### config.mk
export PLATFORM = asap7
export DESIGN_NAME = uart_rx_fifo
export DESIGN_NICKNAME = d
export VERILOG_FILES = /design/src/rtl/uart_pkg.sv /design/src/rtl/uart_rx_fifo.sv
export SDC_FILE = /design/constraint.sdc
export NUM_CORES = 1
export LEC_CHECK = 0
export ABC_CLOCK_PERIOD_IN_PS = 460
export BUFFER_PORTS_ARGS = -buffer_cell BUFx4_ASAP7_75t_R
export CORE_MARGIN = 3
export CORE_UTILIZATION = 60
export CORNER = TC
export CTS_CLUSTER_SIZE = 25
export DETAILED_ROUTE_END_ITERATION = 16
export PLACE_DENSITY = 0.89
export SLEW_MARGIN = 20
export SYNTH_ARGS = -nofsm -noshare
export SYNTH_HDL_FRONTEND = slang
export SYNTH_SLANG_ARGS = --single-unit
### constraint.sdc
# times in ps, capacitances in fF
create_clock -name clk -period 460 [get_ports clk]
set_clock_uncertainty 15 [all_clocks]
set_input_delay 23 -clock clk [delete_from_list [all_inputs] [get_ports clk]]
set_output_delay 23 -clock clk [all_outputs]
set_load 0.5 [all_outputs]
### src/rtl/uart_pkg.sv
// Shared UART receive-path definitions: FIFO sizing and the status word seen by the register block.
package uart_pkg;

    localparam int UART_RX_FIFO_DEPTH = 16;

    // The occupancy count must represent DEPTH itself, so it needs one bit beyond the address.
    function automatic int cnt_w(input int depth);
        return $clog2(depth) + 1;
    endfunction

    typedef struct packed {
        logic empty;
        logic full;
        logic overrun;
        logic parity_err;
        logic thresh_irq;
    } uart_rx_status_t;

endpackage

### src/rtl/uart_rx_fifo.sv
// UART receive FWFT byte FIFO with sticky overrun/parity flags and a threshold interrupt.
// A byte pushed at edge N is visible after edge N; when full, a push is dropped unless a pop accepts it in the same cycle.
module uart_rx_fifo
    import uart_pkg::*;
#(
    parameter int DEPTH = UART_RX_FIFO_DEPTH,
    localparam int CNT_W = cnt_w(DEPTH)
) (
    input  logic             clk,
    input  logic             rst_n,
    input  logic             rx_valid_i,
    input  logic [7:0]       rx_data_i,
    input  logic             rx_parity_error_i,
    input  logic             flush_i,
    input  logic             rd_en_i,
    input  logic [CNT_W-1:0] thresh_i,
    input  logic             clr_err_i,
    output logic [7:0]       rd_data_o,
    output logic             empty_o,
    output logic             full_o,
    output logic [CNT_W-1:0] count_o,
    output logic             thresh_irq_o,
    output logic             overrun_o,
    output logic             parity_err_o
);

    localparam int ADDR_W = $clog2(DEPTH);

    logic [7:0]        r_mem [DEPTH];
    logic [ADDR_W-1:0] r_wr_ptr;
    logic [ADDR_W-1:0] r_rd_ptr;
    logic [CNT_W-1:0]  r_count;
    logic              r_par_q;
    logic              r_overrun;
    logic              r_parity_err;

    logic              w_empty;
    logic              w_full;
    logic              w_pop;
    logic              w_push;
    logic              w_drop;
    logic              w_par_rise;
    uart_rx_status_t   w_status;

    assign w_empty    = (r_count == '0);
    assign w_full     = (r_count == CNT_W'(DEPTH));
    assign w_pop      = rd_en_i && !w_empty;
    assign w_push     = rx_valid_i && (!w_full || w_pop);
    // A byte discarded by a flush is not an overrun; only a genuinely full FIFO drops.
    assign w_drop     = rx_valid_i && w_full && !w_pop && !flush_i;
    assign w_par_rise = rx_parity_error_i && !r_par_q;

    always_ff @(posedge clk or negedge rst_n) begin
        if (!rst_n) begin
            r_wr_ptr <= '0;
            r_rd_ptr <= '0;
            r_count  <= '0;
        end else if (flush_i) begin
            r_wr_ptr <= '0;
            r_rd_ptr <= '0;
            r_count  <= '0;
        end else begin
            if (w_push) begin
                r_wr_ptr <= r_wr_ptr + ADDR_W'(1);
            end
            if (w_pop) begin
                r_rd_ptr <= r_rd_ptr + ADDR_W'(1);
            end
            if (w_push && !w_pop) begin
                r_count <= r_count + CNT_W'(1);
            end else if (w_pop && !w_push) begin
                r_count <= r_count - CNT_W'(1);
            end
        end
    end

    always_ff @(posedge clk) begin
        if (w_push && !flush_i) begin
            r_mem[r_wr_ptr] <= rx_data_i;
        end
    end

    // Set beats clear when both happen in the same cycle.
    always_ff @(posedge clk or negedge rst_n) begin
        if (!rst_n) begin
            r_par_q      <= 1'b0;
            r_overrun    <= 1'b0;
            r_parity_err <= 1'b0;
        end else begin
            r_par_q <= rx_parity_error_i;
            if (w_drop) begin
                r_overrun <= 1'b1;
            end else if (clr_err_i) begin
                r_overrun <= 1'b0;
            end
            if (w_par_rise) begin
                r_parity_err <= 1'b1;
            end else if (clr_err_i) begin
                r_parity_err <= 1'b0;
            end
        end
    end

    assign w_status.empty      = w_empty;
    assign w_status.full       = w_full;
    assign w_status.overrun    = r_overrun;
    assign w_status.parity_err = r_parity_err;
    assign w_status.thresh_irq = (thresh_i != '0) && (r_count >= thresh_i);

    assign rd_data_o    = w_empty ? 8'h00 : r_mem[r_rd_ptr];
    assign count_o      = r_count;
    assign empty_o      = w_status.empty;
    assign full_o       = w_status.full;
    assign overrun_o    = w_status.overrun;
    assign parity_err_o = w_status.parity_err;
    assign thresh_irq_o = w_status.thresh_irq;

endmodule

### asap7_excerpts/config.mk
# Some lines of asap7/config.mk
# The design's config.mk overrides what is set with ?=.
export DONT_USE_CELLS          = *x1p*_ASAP7* *xp*_ASAP7*
export DONT_USE_CELLS          += SDF* ICG*
export PLACE_DENSITY ?= 0.60
export MIN_ROUTING_LAYER       ?= M2
export MIN_CLK_ROUTING_LAYER   ?= M4
export MAX_ROUTING_LAYER       ?= M7
### asap7_excerpts/tech.lef
# Some lines of asap7/lef/asap7_tech_1x_201209.lef
LAYER M2
  TYPE ROUTING ;
  DIRECTION HORIZONTAL ;
  WIDTH 0.018 ;
  PITCH 0.045 0.036 ;
END M2
LAYER M3
  TYPE ROUTING ;
  DIRECTION VERTICAL ;
  PITCH 0.036 ;
  WIDTH 0.018 ;
END M3
LAYER M4
  TYPE ROUTING ;
  DIRECTION HORIZONTAL ;
  PITCH 0.048 ;
  WIDTH 0.024 ;
END M4
LAYER M5
  TYPE ROUTING ;
  DIRECTION VERTICAL ;
  PITCH 0.048 ;
  WIDTH 0.024 ;
END M5
LAYER M6
  TYPE ROUTING ;
  DIRECTION HORIZONTAL ;
  PITCH 0.064 ;
  WIDTH 0.032 ;
END M6
LAYER M7
  TYPE ROUTING ;
  DIRECTION VERTICAL ;
  PITCH 0.064 ;
  WIDTH 0.032 ;
  TYPE ROUTING ;
  DIRECTION VERTICAL ;
END M7
# Some lines of asap7/lef/asap7sc7p5t_28_R_1x_220121a.lef
SITE asap7sc7p5t
  CLASS CORE ;
  SIZE 0.054 BY 0.270 ;
END asap7sc7p5t
### asap7_excerpts/setRC.tcl
# Some lines of asap7/setRC.tcl
# Resistance in kohm and capacitance in fF, per um of wire. Final timing uses extracted values instead.
set_layer_rc -layer M2 -resistance 4.62311E-02 -capacitance 1.84542E-01
set_layer_rc -layer M3 -resistance 3.63251E-02 -capacitance 1.53955E-01
set_layer_rc -layer M4 -resistance 2.03083E-02 -capacitance 1.89434E-01
set_layer_rc -layer M5 -resistance 1.93005E-02 -capacitance 1.71593E-01
set_layer_rc -layer M6 -resistance 1.18619E-02 -capacitance 1.76146E-01
set_layer_rc -layer M7 -resistance 1.25311E-02 -capacitance 1.47030E-01
set_wire_rc -signal -resistance 3.23151E-02 -capacitance 1.73323E-01
set_wire_rc -clock -resistance 5.13971E-02 -capacitance 1.44549E-01
### asap7_excerpts/cells.lib
/* An excerpt, not the whole library; the values are those that the flow read. Cells: for some kinds
   of gate, the type with the most instances after synthesis (run 1). It also covers part of the
   worst setup path after synthesis (run 1). Delay tables are given for some arcs of that path, cut
   to the rows and columns near its slews and loads. Units and nominal conditions, the same in each
   file, are given once. Everything else is left out. */
/* asap7/lib/NLDM/asap7sc7p5t_INVBUF_RVT_TT_nldm_220122.lib.gz */
library (asap7sc7p5t_INVBUF_RVT_TT_nldm_211120) {
  delay_model : table_lookup;
  capacitive_load_unit (1,ff);
  leakage_power_unit : "1pW";
  time_unit : "1ps";
  voltage_unit : "1V";
  nom_temperature : 25;
  nom_voltage : 0.7;
  operating_conditions (PVT_0P7V_25C) {
    process : 1;
    temperature : 25;
    voltage : 0.7;
  }
  lu_table_template (delay_template_7x7_x1) {
    variable_1 : input_net_transition;
    variable_2 : total_output_net_capacitance;
  }
  cell (BUFx6f_ASAP7_75t_R) {
    area : 0.1458;
    pin (Y) {
      direction : output;
      function : "A";
      timing () {
        related_pin : "A";
        timing_sense : positive_unate;
        timing_type : combinational;
        cell_rise (delay_template_7x7_x1) {
          index_1 ("5, 10, 20, 40");
          index_2 ("2.88, 5.76, 11.52, 23.04");
          values ( \
            "14.6889, 17.1104, 21.3629, 29.3102", \
            "16.4199, 18.8364, 23.095, 31.0416", \
            "19.7255, 22.1322, 26.3731, 34.3126", \
            "24.7103, 27.1907, 31.4782, 39.4574" \
          );
        }
      }
    }
    pin (A) {
      direction : input;
      capacitance : 1.20287;
    }
  }
  cell (INVx1_ASAP7_75t_R) {
    area : 0.04374;
    leakage_power () {
      value : 51.1588;
    }
    pin (Y) {
      direction : output;
      function : "!A";
      timing () {
        related_pin : "A";
        timing_sense : negative_unate;
        timing_type : combinational;
        cell_fall (delay_template_7x7_x1) {
          index_1 ("20, 40, 80");
          index_2 ("1.44, 2.88, 5.76");
          values ( \
            "13.3743, 18.4017, 27.697", \
            "17.8226, 24.5832, 35.049", \
            "23.7179, 33.1966, 47.1425" \
          );
        }
      }
    }
    pin (A) {
      direction : input;
      capacitance : 0.619928;
    }
  }
}
/* asap7/lib/NLDM/asap7sc7p5t_SEQ_RVT_TT_nldm_220123.lib */
library (asap7sc7p5t_SEQ_RVT_TT_nldm_220123) {
  cell (DFFHQNx1_ASAP7_75t_R) {
    area : 0.2916;
    leakage_power () {
      value : 229.737;
    }
    pin (QN) {
      direction : output;
      function : "IQN";
    }
    pin (CLK) {
      direction : input;
      capacitance : 0.474736;
    }
    pin (D) {
      direction : input;
      capacitance : 0.558822;
    }
    ff (IQN,IQNN) {
      clocked_on : "CLK";
      next_state : "!D";
    }
  }
}
/* asap7/lib/NLDM/asap7sc7p5t_SIMPLE_RVT_TT_nldm_211120.lib.gz */
library (asap7sc7p5t_SIMPLE_RVT_TT_nldm_211120) {
  lu_table_template (delay_template_7x7_x1) {
    variable_1 : input_net_transition;
    variable_2 : total_output_net_capacitance;
  }
  cell (NAND2x1_ASAP7_75t_R) {
    area : 0.08748;
    leakage_power () {
      value : 91.2355;
    }
    pin (Y) {
      direction : output;
      function : "(!A) + (!B)";
    }
    pin (A) {
      direction : input;
      capacitance : 0.990183;
    }
    pin (B) {
      direction : input;
      capacitance : 0.990331;
    }
  }
  cell (NAND2x2_ASAP7_75t_R) {
    area : 0.1458;
    pin (Y) {
      direction : output;
      function : "(!A) + (!B)";
      timing () {
        related_pin : "A";
        timing_sense : negative_unate;
        timing_type : combinational;
        cell_rise (delay_template_7x7_x1) {
          index_1 ("20, 40");
          index_2 ("2.88, 5.76");
          values ( \
            "18.69, 24.5359", \
            "25.2834, 32.0861" \
          );
        }
      }
    }
    pin (A) {
      direction : input;
      capacitance : 1.92205;
    }
    pin (B) {
      direction : input;
      capacitance : 2.03952;
    }
  }
  cell (OR3x1_ASAP7_75t_R) {
    area : 0.08748;
    pin (Y) {
      direction : output;
      function : "(A) + (B) + (C)";
      timing () {
        related_pin : "A";
        timing_sense : positive_unate;
        timing_type : combinational;
        cell_rise (delay_template_7x7_x1) {
          index_1 ("5, 10, 20");
          index_2 ("0.72, 1.44");
          values ( \
            "13.3047, 16.365", \
            "14.9804, 18.0349", \
            "17.8554, 20.9173" \
          );
        }
      }
    }
    pin (A) {
      direction : input;
      capacitance : 0.591509;
    }
    pin (B) {
      direction : input;
      capacitance : 0.553062;
    }
    pin (C) {
      direction : input;
      capacitance : 0.553348;
    }
  }
}
# Yosys cells after proc, flatten, opt, wreduce, memory -nomap -nowiden
# Memory sizes are Yosys's and may differ from the RTL's.
# Index checks and enable logic that the tools add are counted.
word_totals:
  reg_bits: 16
  ramBits: 128
  inputBits: 20
  out_inout_bits: 18
  word_cells: 50
  memories: 1
op_classes:
  addsub: 4
  order_cmp: 1
  eq_ne: 1
  n_mux: 13
  reduce_logical: 24
mem_list:
  columns: ["memory", "depth", "width", "rd", "rd_clocked_by_memory_dff", "wr", "line_no", "text"]
  rows:
  - ["r_mem", 16, 8, 1, 0, 1, "uart_rx_fifo.sv:29", "logic [7:0] r_mem [DEPTH];"]
op_table:
  columns: ["cell", "n"]
  rows:
  - ["$mux W4", 4]
  - ["$mux W5", 3]
  - ["$logic_and A1 B1 Y1", 10]
  - ["$add A4 B1 Y4 const B", 2]
  - ["$mux W8", 1]
  - ["$reduce_bool A2 Y1", 4]
  - ["$logic_not A1 Y1", 6]
  - ["$add A5 B1 Y5 const B", 1]
  - ["$eq A5 B5 Y1 const B", 1]
  - ["$ge A5 B5 Y1", 1]
  - ["$logic_not A5 Y1", 1]
  - ["$mux W1", 5]
  - ["$reduce_bool A5 Y1", 1]
  - ["$sub A5 B1 Y5 const B", 1]
  - ["$reduce_bool A3 Y1", 1]
  - ["$logic_or A1 B1 Y1", 1]

# Depth between registers and ports, before layout
# Gate-level depths: netlist (run 1).
depth:
  word_depth: 10
  depth_mapped: 12
  ltp_nobuf: 10

# Least setup slack after synthesis (run 1)
# OpenSTA, ideal clock, no wires.
synth_path:
  kind: "reg2reg"
  from: "register r_count[0] (netlist: count_o[0])"
  to: "register r_count[3] (netlist: count_o[3])"
  setup_time_ps: 18.8
  arrival_ps: 366.1
  required_ps: 426.2
  setup_slack_ps: 60.1
  path_stages_with_launch: 12
  n_path_buf: 1
  synth_period_minus_slack_ps: 399.9
  cell_sequence: "DFFASRHQNx1 AND4x1 BUFx6f NAND2x1 NAND2x2 INVx1 FAx1 FAx1 INVx1 AND3x1 AO221x1 OR3x1"
synth_between:
  elab_chain_len: 8
  elab_cells_between_ends: 17
  classes_between: "2 x add/sub; 1 x eq/ne; 3 x mux; 11 x reduce/logical"
synth_lines:
  columns: ["item", "line_no", "text"]
  rows:
  - ["from (decl)", "uart_rx_fifo.sv:32", "logic [CNT_W-1:0] r_count;"]
  - ["from (signal assigned)", "uart_rx_fifo.sv:70", "r_count <= r_count + CNT_W'(1);"]
  - ["from (signal assigned)", "uart_rx_fifo.sv:72", "r_count <= r_count - CNT_W'(1);"]
  - ["branches (longest 8 deep; another with $sub A5 B1 Y5)", null, null]
# Several ways; the timed one is not identified. The select of a mux whose other input is x is not followed.
# A chain may end at the register's enable or synchronous reset.

# Final worst setup path (run 1)
layout_path:
  from: "register r_rd_ptr[0]"
  to: "output rd_data_o[0]"
layout_between:
  elab_chain_len: 2
layout_lines:
  columns: ["item", "line_no", "text"]
  rows:
  - ["from (decl)", "uart_rx_fifo.sv:31", "logic [ADDR_W-1:0] r_rd_ptr;"]
  - ["from (signal assigned)", "uart_rx_fifo.sv:67", "r_rd_ptr <= r_rd_ptr + ADDR_W'(1);"]
  - ["$mem_v2 Z16 W8", null, null]
  - ["$mux W8", "uart_rx_fifo.sv:110", "assign rd_data_o = w_empty ? 8'h00 : r_mem[r_rd_ptr];"]
  - ["to (decl)", "uart_rx_fifo.sv:18", "output logic [7:0] rd_data_o,"]
# No other way between the ends.

# Cells and area after synthesis (run 1), for the excerpt's cell types
synth_cells_by_type:
  columns: ["cell", "n", "total_area_um2"]
  rows:
  - ["NAND2x1", 132, 11.547]
  - ["DFFHQNx1", 128, 37.325]
  - ["INVx1", 88, 3.849]
  - ["OR3x1", 35, 3.062]
  - ["BUFx6f", 15, 2.187]
  - ["NAND2x2", 3, 0.437]
  - ["types not in the excerpt (30)", 430, 47.414]
  - ["all cells", 831, 105.822]

# Cell delays on the worst setup path before layout (run 1)
# OpenSTA, ideal clock, no wires.
synth_path_start:
  kind: "reg2reg"
  launch_clock_arrival_ps: 0.0
synth_path_arcs:
  columns: ["cell", "pins", "edge_in_out", "input_slew_ps", "fanout", "load_cap_fF", "arc_delay_ps", "out_arrival_ps"]
  rows:
  - ["DFFASRHQNx1", "CLK to QN", "rise to rise", 0.0, 7, 5.49, 76.1, 76.1]
  - ["AND4x1", "C to Y", "rise to rise", 61.0, 1, 1.20, 40.8, 116.9]
  - ["BUFx6f", "A to Y", "rise to rise", 19.7, 8, 7.69, 23.5, 140.3]
  - ["NAND2x1", "B to Y", "rise to fall", 15.7, 5, 3.97, 19.4, 159.8]
  - ["NAND2x2", "A to Y", "fall to rise", 28.5, 6, 4.71, 25.5, 185.3]
  - ["INVx1", "A to Y", "rise to fall", 30.8, 1, 1.49, 16.0, 201.3]
  - ["FAx1", "CI to CON", "fall to rise", 17.5, 4, 3.21, 42.2, 243.5]
  - ["FAx1", "CI to CON", "rise to fall", 78.7, 3, 1.53, 39.2, 282.7]
  - ["INVx1", "A to Y", "fall to rise", 47.0, 2, 1.02, 18.9, 301.5]
  - ["AND3x1", "C to Y", "rise to rise", 21.4, 1, 0.52, 25.2, 326.7]
  - ["AO221x1", "B1 to Y", "rise to rise", 11.4, 1, 0.59, 24.3, 351.0]
  - ["OR3x1", "A to Y", "rise to rise", 12.7, 1, 0.56, 15.1, 366.1]
synth_capture:
  arrival_ps: 366.1
  required_ps: 426.2
  setup_slack_ps: 60.1

==> flow_summary.json, run 1 <==
{
  "slew_viol_final": 0,
  "syn_area_um2": 106,
  "relSlewSlack_pct": 21.3,
  "yosys_register_bits": 144,
  "wl_m2_um": 727,
  "drc": 0,
  "hold_violations": 0,
  "wl_m4_um": 282,
  "cts_buffers": 17,
  "num_vias": 7321,
  "grt_pass1_wl_um": 3160,
  "cts.sinks": 144,
  "clock-root-buffer": "BUFx4",
  "area_growth_pct": 8.69,
  "die_area_um2": 372,
  "crit_fanout": 93,
  "fin_tns_setup_ps": -127,
  "p_per_area_nw_per_um2": 11500,
  "core_area_um2": 171,
  "ir_drop_mv": 3.34,
  "fmax_mhz": 2030,
  "final_cell_mix": "NAND2x1, DFFHQNx1, INVx1",
  "required_ps": 422,
  "io_pins": 38,
  "grt_setup_unrepaired": "no",
  "maxCapViolations": 0,
  "clk_pin_slew_ps": 15,
  "cts_tree": "done",
  "grt-ovfl-total": 0,
  "top_layer": "M5",
  "routabilityCongestion": 0.543,
  "dpl.hpwl_um": 1250,
  "diodes": 0,
  "final_cell_area_um2": 115,
  "synth_cell_types": 36,
  "layout_commonest_cell": "NAND2x1",
  "routedWlPerCell_um": 2.00,
  "worst_slew_pin_slew_ps": 252,
  "critical_path_buf_inv_count": 2,
  "drive_gt1_share_pct": 31.3,
  "synthCells": 831,
  "dieHeight_um": 19.3,
  "finalHoldWorstSlack_ps": 4.15,
  "grt_pass1_vias": 6510,
  "status": "finished, violations left",
  "ant_nets": 0,
  "critical_path.max_stage_delay_ps": 78,
  "drt_iter0_markers": 227,
  "fin_crit_sh_pct": 107,
  "power.leakage_nw": 101,
  "cts_resized": 0,
  "cp_slowest_cell": "OA211x2",
  "row_count": 48,
  "cp.arrival_ps": 454,
  "htree_num_levels": 4,
  "portBuffers": 37,
  "routed-wl-m3_um": 935,
  "cp-end-kind": "primary output",
  "route.final.wire_length_um": 1990,
  "yosys_warnings": 1,
  "setup_viol": 8,
  "worstSetupPathType": "reg2out",
  "synth_seq_area_share_pct": 41.0,
  "grt.total_usage_pct": 6.48,
  "crit_family": "compound AO/OA/AOI/OAI gates",
  "syn_avg_cell_area_um2": 0.127,
  "die_x_um": 19.3,
  "clock_latency_ps": 83,
  "failed_checks": "setup timing",
  "start_util_pct": 61.7,
  "place_area_um2": 107,
  "detailedPlace.worstSlack_ps": 45.4,
  "cts_buffer_depth": 2,
  "final_nets": 904,
  "cp-start-kind": "flip-flop",
  "min_period_ps": 492,
  "drt_first_pass_iters": 4,
  "vias_per_cell": 7.39,
  "grt_max_degree": 94,
  "setup_ws_ps": -32.4,
  "crit_chain": "BUFx10 > OA211x2 > OR3x1 > OA21x2 > AO32x1 > BUFx4",
  "hp-class": "in2reg"
}
[final timing paths]
check / startpoint / end / slack, ps / cells after the start
max in group asynchronous: rst_n / r_wr_ptr[2] / 387 / 6
setup / recovery: r_rd_ptr[0] / rd_data_o[0] / -32 / 6
setup reg to reg: count_o[1] / count_o[3] / 38 / 10
min in group asynchronous: rst_n / r_rd_ptr[0] / 15 / 6
hold / removal: flush_i / r_wr_ptr[1] / 4 / 5
hold reg to reg: r_mem[15][7] / r_mem[15][7] / 51 / 2
[area by class of cell]
class | count | area (um^2)
fillers | 807 | 56.4
multi-input cells | 528 | 51.3
flip-flops and latches | 144 | 43.4
repair buffers | 86 | 7.61
clock buffers | 31 | 5.26
inverters | 89 | 3.91
well taps | 96 | 2.80
tie cells | 16 | 0.700
clock inverters | 1 | 0.0729
[power breakdown]
| group | internal (mW) | leakage, nW | total, mW | switching (mW) |
|---|---|---|---|---|
| Clock | 0.227 | 7.63 | 0.363 | 0.136 |
| Combinational | 0.249 | 62.8 | 0.445 | 0.196 |
| Sequential | 0.464 | 30.6 | 0.511 | 0.0475 |
| Total | 0.940 | 101 | 1.32 | 0.380 |
[routing by layer]
layer  vias to the layer above  track usage (%)
M1                        2850                -
M2                        3971             14.8
M3                         471             12.5
M4                          29             2.40
M5                           0             1.80
M6                           0                0
M7                           -                0
[through the flow]
stage,utilization [%],power [mW],cells
floorplan,-,0.875,846
global placement,62.3,0.952,920
detailed placement,62.3,0.956,920
CTS,67.0,1.32,990
global route,67.1,1.36,991
finish,67.1,1.32,991
[cells in the mapped netlist, drive strengths merged]
cell	count	area share (%)
AO21	79	6.5
OR2	3	0.25
XOR2	1	0.15
NOR2	68	5.6
INV	89	3.7
AO32	10	1.1
OA211	58	6.4
AOI21	2	0.22
OR4	7	0.68
XNOR2	4	0.61
TIEHI	1	0.041
DFFASRHQN	16	5.7
OR5	1	0.11
AOI22	1	0.14
AND4	12	1.2
OA21	82	7.9
FA	2	0.39
AO22	1	0.12
AND5	5	0.72
OR3	35	2.9
DFFHQN	128	35
NAND2	135	11
AO221	2	0.28
BUF	69	6.8
AND2	8	0.72
AND3	7	0.58
OAI21	4	0.44
OA22	1	0.14
[registers in the layout (all words and copies together), names as in the netlist]
signal,cells
r_wr_ptr,4
r_mem,128
r_par_q,1
parity_err_o,1
r_rd_ptr,4
count_o,5
overrun_o,1
[logic make-up (layout without fill, tap and decap cells)]
family	Yosys count	in the layout	synth area share (%)
buffers and inverters	158	207	10.5
other	1	16	0.0413
flip-flops	144	144	41.0
adder cells (fa/ha/maj)	2	2	0.386
XOR/XNOR	5	5	0.758
AO/OA/AOI/OAI	240	240	23.3
AND/OR/NAND/NOR	281	281	24.0
[timing repair]
item / CTS / global route
setup endpoints to repair: 0 / 2
hold endpoints to repair: 158 / 1
setup buffers: 0 / 0
hold buffers: 38 / 1
[tightest hold or removal path: stages]
cell	delay, ps
BUFx2	13
BUFx4	24
BUFx2	27
OR3x1	20
OAI21x1	7
Note: power is estimated with default switching activity, not from simulation.
==> run 2, diff against run 1 <==
--- a/config.mk
+++ b/config.mk
@@ -7,11 +7,14 @@
 export LEC_CHECK = 0
 export ABC_CLOCK_PERIOD_IN_PS = 460
 export BUFFER_PORTS_ARGS = -buffer_cell BUFx4_ASAP7_75t_R
+export CORE_ASPECT_RATIO = 2
 export CORE_MARGIN = 3
 export CORE_UTILIZATION = 60
 export CORNER = TC
 export CTS_CLUSTER_SIZE = 25
 export DETAILED_ROUTE_END_ITERATION = 16
+export GPL_TIMING_DRIVEN = 1
+export HOLD_SLACK_MARGIN = 8.0
 export PLACE_DENSITY = 0.89
 export SLEW_MARGIN = 20
 export SYNTH_ARGS = -nofsm -noshare
==> flow_summary.json, run 2 (synthesized netlist as in run 1, its figures left out) <==
{
  "clk_pin_slew_ps": 17,
  "min-delay-start": "rx_data_i[2]",
  "routed-wl-m3_um": 1210,
  "grt_max_degree": 81,
  "hp-class": "in2reg",
  "combPwrFrac_pct": 33.5,
  "drc": 0,
  "drive_gt1_share_pct": 31.4,
  "area_growth_pct": 10.4,
  "wl_m4_um": 218,
  "status": "finished, violations left",
  "grt-ovfl-total": 0,
  "ant_nets": 0,
  "cp_slowest_cell": "OA211x2",
  "routedWlPerCell_um": 2.09,
  "required_ps": 422,
  "min_to": "r_mem[2][2]",
  "grt_pass1_wl_um": 3350,
  "grt.total_usage_pct": 6.71,
  "critical_path.max_stage_delay_ps": 68,
  "die_x_um": 15.4,
  "crit_fanout": 80,
  "vias_per_cell": 7.10,
  "core_area_um2": 172,
  "layout_commonest_cell": "NAND2x1",
  "slew_viol_final": 0,
  "cts.sinks": 144,
  "reg2reg_to": "count_o[2]",
  "grt_setup_unrepaired": "no",
  "wl_m2_um": 673,
  "cp-end-kind": "primary output",
  "final_cell_area_um2": 117,
  "drt_first_pass_iters": 4,
  "dieHeight_um": 24.8,
  "hold_violations": 0,
  "worst_slew_pin_slew_ps": 182,
  "p_seq_share_pct": 37.6,
  "p_clk_share_pct": 29.0,
  "cts_tree": "done",
  "final_cell_mix": "NAND2x1, DFFHQNx1, INVx1",
  "diodes": 0,
  "largest_reg_flops": 128,
  "route.final.wire_length_um": 2150,
  "drt_iter0_markers": 142,
  "p_total_mw": 1.36,
  "top_layer": "M5",
  "clock_latency_ps": 85,
  "cts_buffers": 17,
  "min_period_ps": 462,
  "place_inst": 961,
  "final_cells": 1033,
  "routabilityCongestion": 0.589,
  "cp-start-kind": "flip-flop",
  "cp.arrival_ps": 424,
  "worstSetupPathType": "reg2out",
  "swShare_pct": 29.8,
  "p_int_uw": 951,
  "fmax_mhz": 2160,
  "r2r-start": "count_o[2]",
  "holdPathStages": 4,
  "crit_chain": "BUFx8 > OA211x2 > OR3x1 > OA21x2 > AO32x1 > BUFx4",
  "reg2reg_depth": 10,
  "grt_pass1_vias": 6679,
  "fin_crit_sh_pct": 100,
  "maxCapViolations": 0,
  "p_per_area_nw_per_um2": 11600,
  "portBuffers": 37,
  "die_area_um2": 381,
  "relSlewSlack_pct": 43.0,
  "post_cts.repair.setup_buffers": 0,
  "final_nets": 906,
  "htree_num_levels": 4,
  "clock-root-buffer": "BUFx4",
  "setup_viol": 2,
  "setup_ws_ps": -1.91,
  "power.leakage_nw": 102,
  "num_vias": 7336,
  "failed_checks": "setup timing",
  "row_count": 68,
  "largest-register": "r_mem",
  "switching_power_uw": 405,
  "start_util_pct": 61.7,
  "place_area_um2": 108,
  "io_pins": 38,
  "cts_buffer_depth": 2,
  "ir_drop_mv": 3.89,
  "r2r_setup_slack_ps": 61,
  "dpl.hpwl_um": 1450,
  "fin_tns_setup_ps": -3.02
}
==> run 2: cell types whose count changed in the layout (fill, tap and decap cells not counted), sizes merged <==
| cell | previous run | this run |
|---|---|---|
| INV | 90 | 96 |
| BUF | 117 | 113 |
==> run 2: worst max-delay path: cells and delay by family, from the launching register on <==
kind | cells | cell delay [ps]
AOI/OAI and AO/OA | 3 | 118
buffers and inverters | 2 | 71
DFF | 1 | 67
and+or+nand+nor | 1 | 31
==> run 2: layout make-up <==
cell class              instances  area [um^2]
repair buffers                 88         7.80
fillers                       836         54.7
clock buffers                  25         5.12
well taps                     136         3.97
inverters                      89         3.91
clock inverters                 7        0.685
flip-flops and latches        144         43.4
tie cells                      16        0.700
multi-input cells             528         51.3
==> run 2: timing repair <==
action / 4_1_cts / 5_1_grt
setup endpoints to repair: 0 / 1
hold buffers: 40 / 0
gates resized for setup: 0 / 1
hold endpoints to repair: 160 / 0
==> run 2: per-layer routing <==
metal  vias up  track usage, %
M5           0            2.00
M7           -               0
M3         402            15.9
M6           0               0
M1        2855               -
M2        4038            12.0
M4          41            2.19
==> run 2: worst max-delay path by stage <==
stage | to | start | cells past startpoint | slack, ps
floorplan | count_o[3] | count_o[0] | 11 | 60
global placement | count_o[3] | count_o[0] | 10 | 89
detailed placement | count_o[3] | count_o[2] | 10 | 81
CTS | rd_data_o[6] | r_rd_ptr[0] | 7 | 22
global route | rd_data_o[6] | r_rd_ptr[0] | 6 | 3
finish | rd_data_o[5] | r_rd_ptr[0] | 6 | -2
==> run 2: through the flow <==
stage / setup WS (ps) / hold WS, ps / util, %
global placement: 88.9 / 16.5 / 63.0
detailed placement: 80.8 / 16.4 / 63.0
finish: -1.91 / 11.3 / 68.1
global route: 3.42 / 9.05 / 68.1
floorplan: 60.1 / -13.2 / -
CTS: 21.6 / 9.69 / 68.1
==> run 2: power by group through the flow <==
stage          combinational, mW  sequential (mW)  clock, mW
6_report                   0.454            0.510      0.393
5_1_grt                    0.474            0.513      0.403
4_1_cts                    0.453            0.510      0.392
3_5_place_dp               0.441            0.520          0
3_3_place_gp               0.438            0.520          0
2_1_floorplan              0.355            0.519          0
==> run 3, diff against run 2 <==
--- a/config.mk
+++ b/config.mk
@@ -5,17 +5,17 @@
 export SDC_FILE = /design/constraint.sdc
 export NUM_CORES = 1
 export LEC_CHECK = 0
-export ABC_CLOCK_PERIOD_IN_PS = 460
+export ABC_CLOCK_PERIOD_IN_PS = 600
 export BUFFER_PORTS_ARGS = -buffer_cell BUFx4_ASAP7_75t_R
 export CORE_ASPECT_RATIO = 2
 export CORE_MARGIN = 3
-export CORE_UTILIZATION = 60
+export CORE_UTILIZATION = 51
 export CORNER = TC
 export CTS_CLUSTER_SIZE = 25
 export DETAILED_ROUTE_END_ITERATION = 16
 export GPL_TIMING_DRIVEN = 1
 export HOLD_SLACK_MARGIN = 8.0
-export PLACE_DENSITY = 0.89
+export PLACE_DENSITY = 0.79
 export SLEW_MARGIN = 20
 export SYNTH_ARGS = -nofsm -noshare
 export SYNTH_HDL_FRONTEND = slang
==> constraint.sdc (replaced) <==
# times in ps, capacitances in fF
create_clock -name clk -period 600 [get_ports clk]
set_clock_uncertainty 15 [all_clocks]
set_input_delay 30 -clock clk [delete_from_list [all_inputs] [get_ports clk]]
set_output_delay 30 -clock clk [all_outputs]
set_load 0.5 [all_outputs]
==> flow_summary.json, run 3 (synthesized netlist as in run 1, its figures left out) <==
{
  "grt.total_usage_pct": 6.26,
  "drt_first_pass_iters": 4,
  "cp.arrival_ps": 453,
  "critical_path.max_stage_delay_ps": 140,
  "cp-end-kind": "primary output",
  "min_period_ps": 498,
  "r2r-start": "count_o[2]",
  "reg2reg_to": "count_o[3]",
  "row_count": 74,
  "p_total_mw": 1.01,
  "r2r_setup_slack_ps": 122,
  "fmax_mhz": 2010,
  "clk_pin_slew_ps": 14,
  "final_cells": 1041,
  "hp-class": "in2reg",
  "clock_latency_ps": 85,
  "htree_num_levels": 4,
  "route.final.wire_length_um": 2210,
  "grt_pass1_vias": 6662,
  "reg2reg_depth": 10,
  "min_to": "r_mem[12][2]",
  "slew_viol_final": 0,
  "post_cts.repair.setup_buffers": 0,
  "p_per_area_nw_per_um2": 8680,
  "min-delay-start": "rx_data_i[2]",
  "cts_buffers": 17,
  "routedWlPerCell_um": 2.13,
  "crit_chain": "BUFx6f > NAND2x1 > OA211x2 > OR3x1 > OA21x2 > AO32x1 > BUFx4",
  "final_core_util_pct": 57.4,
  "cts.sinks": 144,
  "power.leakage_nw": 101,
  "worstSetupPathType": "reg2out",
  "setup_ws_ps": 103,
  "cts_tree": "done",
  "drive_gt1_share_pct": 31.1,
  "dieHeight_um": 26.4,
  "crit_fanout": 28,
  "cp-start-kind": "flip-flop",
  "dpl.hpwl_um": 1480,
  "place_inst": 969,
  "grt_pass1_wl_um": 3450,
  "fin_crit_sh_pct": 82.9,
  "clock-root-buffer": "BUFx4",
  "largest-register": "r_mem",
  "grt_setup_unrepaired": "no",
  "layout_commonest_cell": "NAND2x1",
  "wl_m2_um": 732,
  "final_cell_mix": "NAND2x1, DFFHQNx1, INVx1",
  "hold_violations": 0,
  "routed-wl-m3_um": 1250,
  "num_vias": 7219,
  "worst_slew_pin_slew_ps": 214,
  "place_area_um2": 108,
  "cp_slowest_cell": "DFFASRHQNx1",
  "ir_drop_mv": 2.43,
  "vias_per_cell": 6.93,
  "fin_tns_setup_ps": 0,
  "largest_reg_flops": 128,
  "ant_nets": 0,
  "drc": 0,
  "relSlewSlack_pct": 33.1,
  "final_cell_area_um2": 116,
  "holdPathStages": 6,
  "area_growth_pct": 10.0,
  "wl_m4_um": 196,
  "grt_max_degree": 35,
  "status": "complete, no violations",
  "die_x_um": 16.2,
  "io_pins": 38,
  "routabilityCongestion": 0.567,
  "cts_buffer_depth": 2,
  "portBuffers": 37,
  "diodes": 0,
  "grt-ovfl-total": 0,
  "detailedPlace.worstSlack_ps": 127,
  "die_area_um2": 427,
  "setup_viol": 0,
  "drt_iter0_markers": 207,
  "finalHoldWorstSlack_ps": 15.1,
  "core_area_um2": 203,
  "start_util_pct": 52.2,
  "maxCapViolations": 0,
  "cts_resized": 0,
  "final_nets": 903,
  "required_ps": 555
}
-- run 3: cell types whose count changed in the layout (fill, tap and decap cells not counted), sizes merged --
cell | before | now
INV | 96 | 91
BUF | 113 | 114
-- run 3: worst max path at each step --
stage | startpoint | end | cells after the start
finish | r_rd_ptr[0] | rd_data_o[0] | 7
detailed placement | count_o[2] | count_o[3] | 10
CTS | r_rd_ptr[0] | rd_data_o[0] | 7
floorplan | count_o[0] | count_o[3] | 11
global route | r_rd_ptr[0] | rd_data_o[0] | 7
global placement | count_o[2] | count_o[3] | 10
-- run 3: what timing repair did --
action,in CTS,in global routing
hold buffers,41,0
endpoints found under the setup margin,0,0
hold endpoints to repair,158,0
-- run 3: cell type report --
class | instances | area [um^2]
Fill cell | 1027 | 86.4
Tie cell | 16 | 0.700
Sequential cell | 144 | 43.4
Multi-Input combinational cell | 528 | 51.3
Clock buffer | 29 | 5.13
Tap cell | 148 | 4.32
Inverter | 89 | 3.91
Timing Repair Buffer | 85 | 7.55
Clock inverter | 2 | 0.146
-- run 3: power breakdown --
group / internal [mW] / switching [mW] / leakage, nW
clock network: 0.172 / 0.107 / 7.57
registers: 0.356 / 0.0481 / 30.6
logic: 0.187 / 0.141 / 62.7
total: 0.715 / 0.296 / 101
-- run 3: critical path, delay by kind of cell (launching register included) --
family	cells	cell delay (ps)
AOI/OAI and AO/OA	3	94
buffers and inverters	2	87
DFF	1	140
and+or+nand+nor	2	42
-- run 3: layer usage --
layer	GRT usage (%)	vias up	part of all wire, %
M7	0	-	0
M1	-	2847	-
M5	1.50	0	1.8
M3	14.6	320	56
M4	2.63	27	8.9
M6	0	0	0
M2	11.2	4025	33
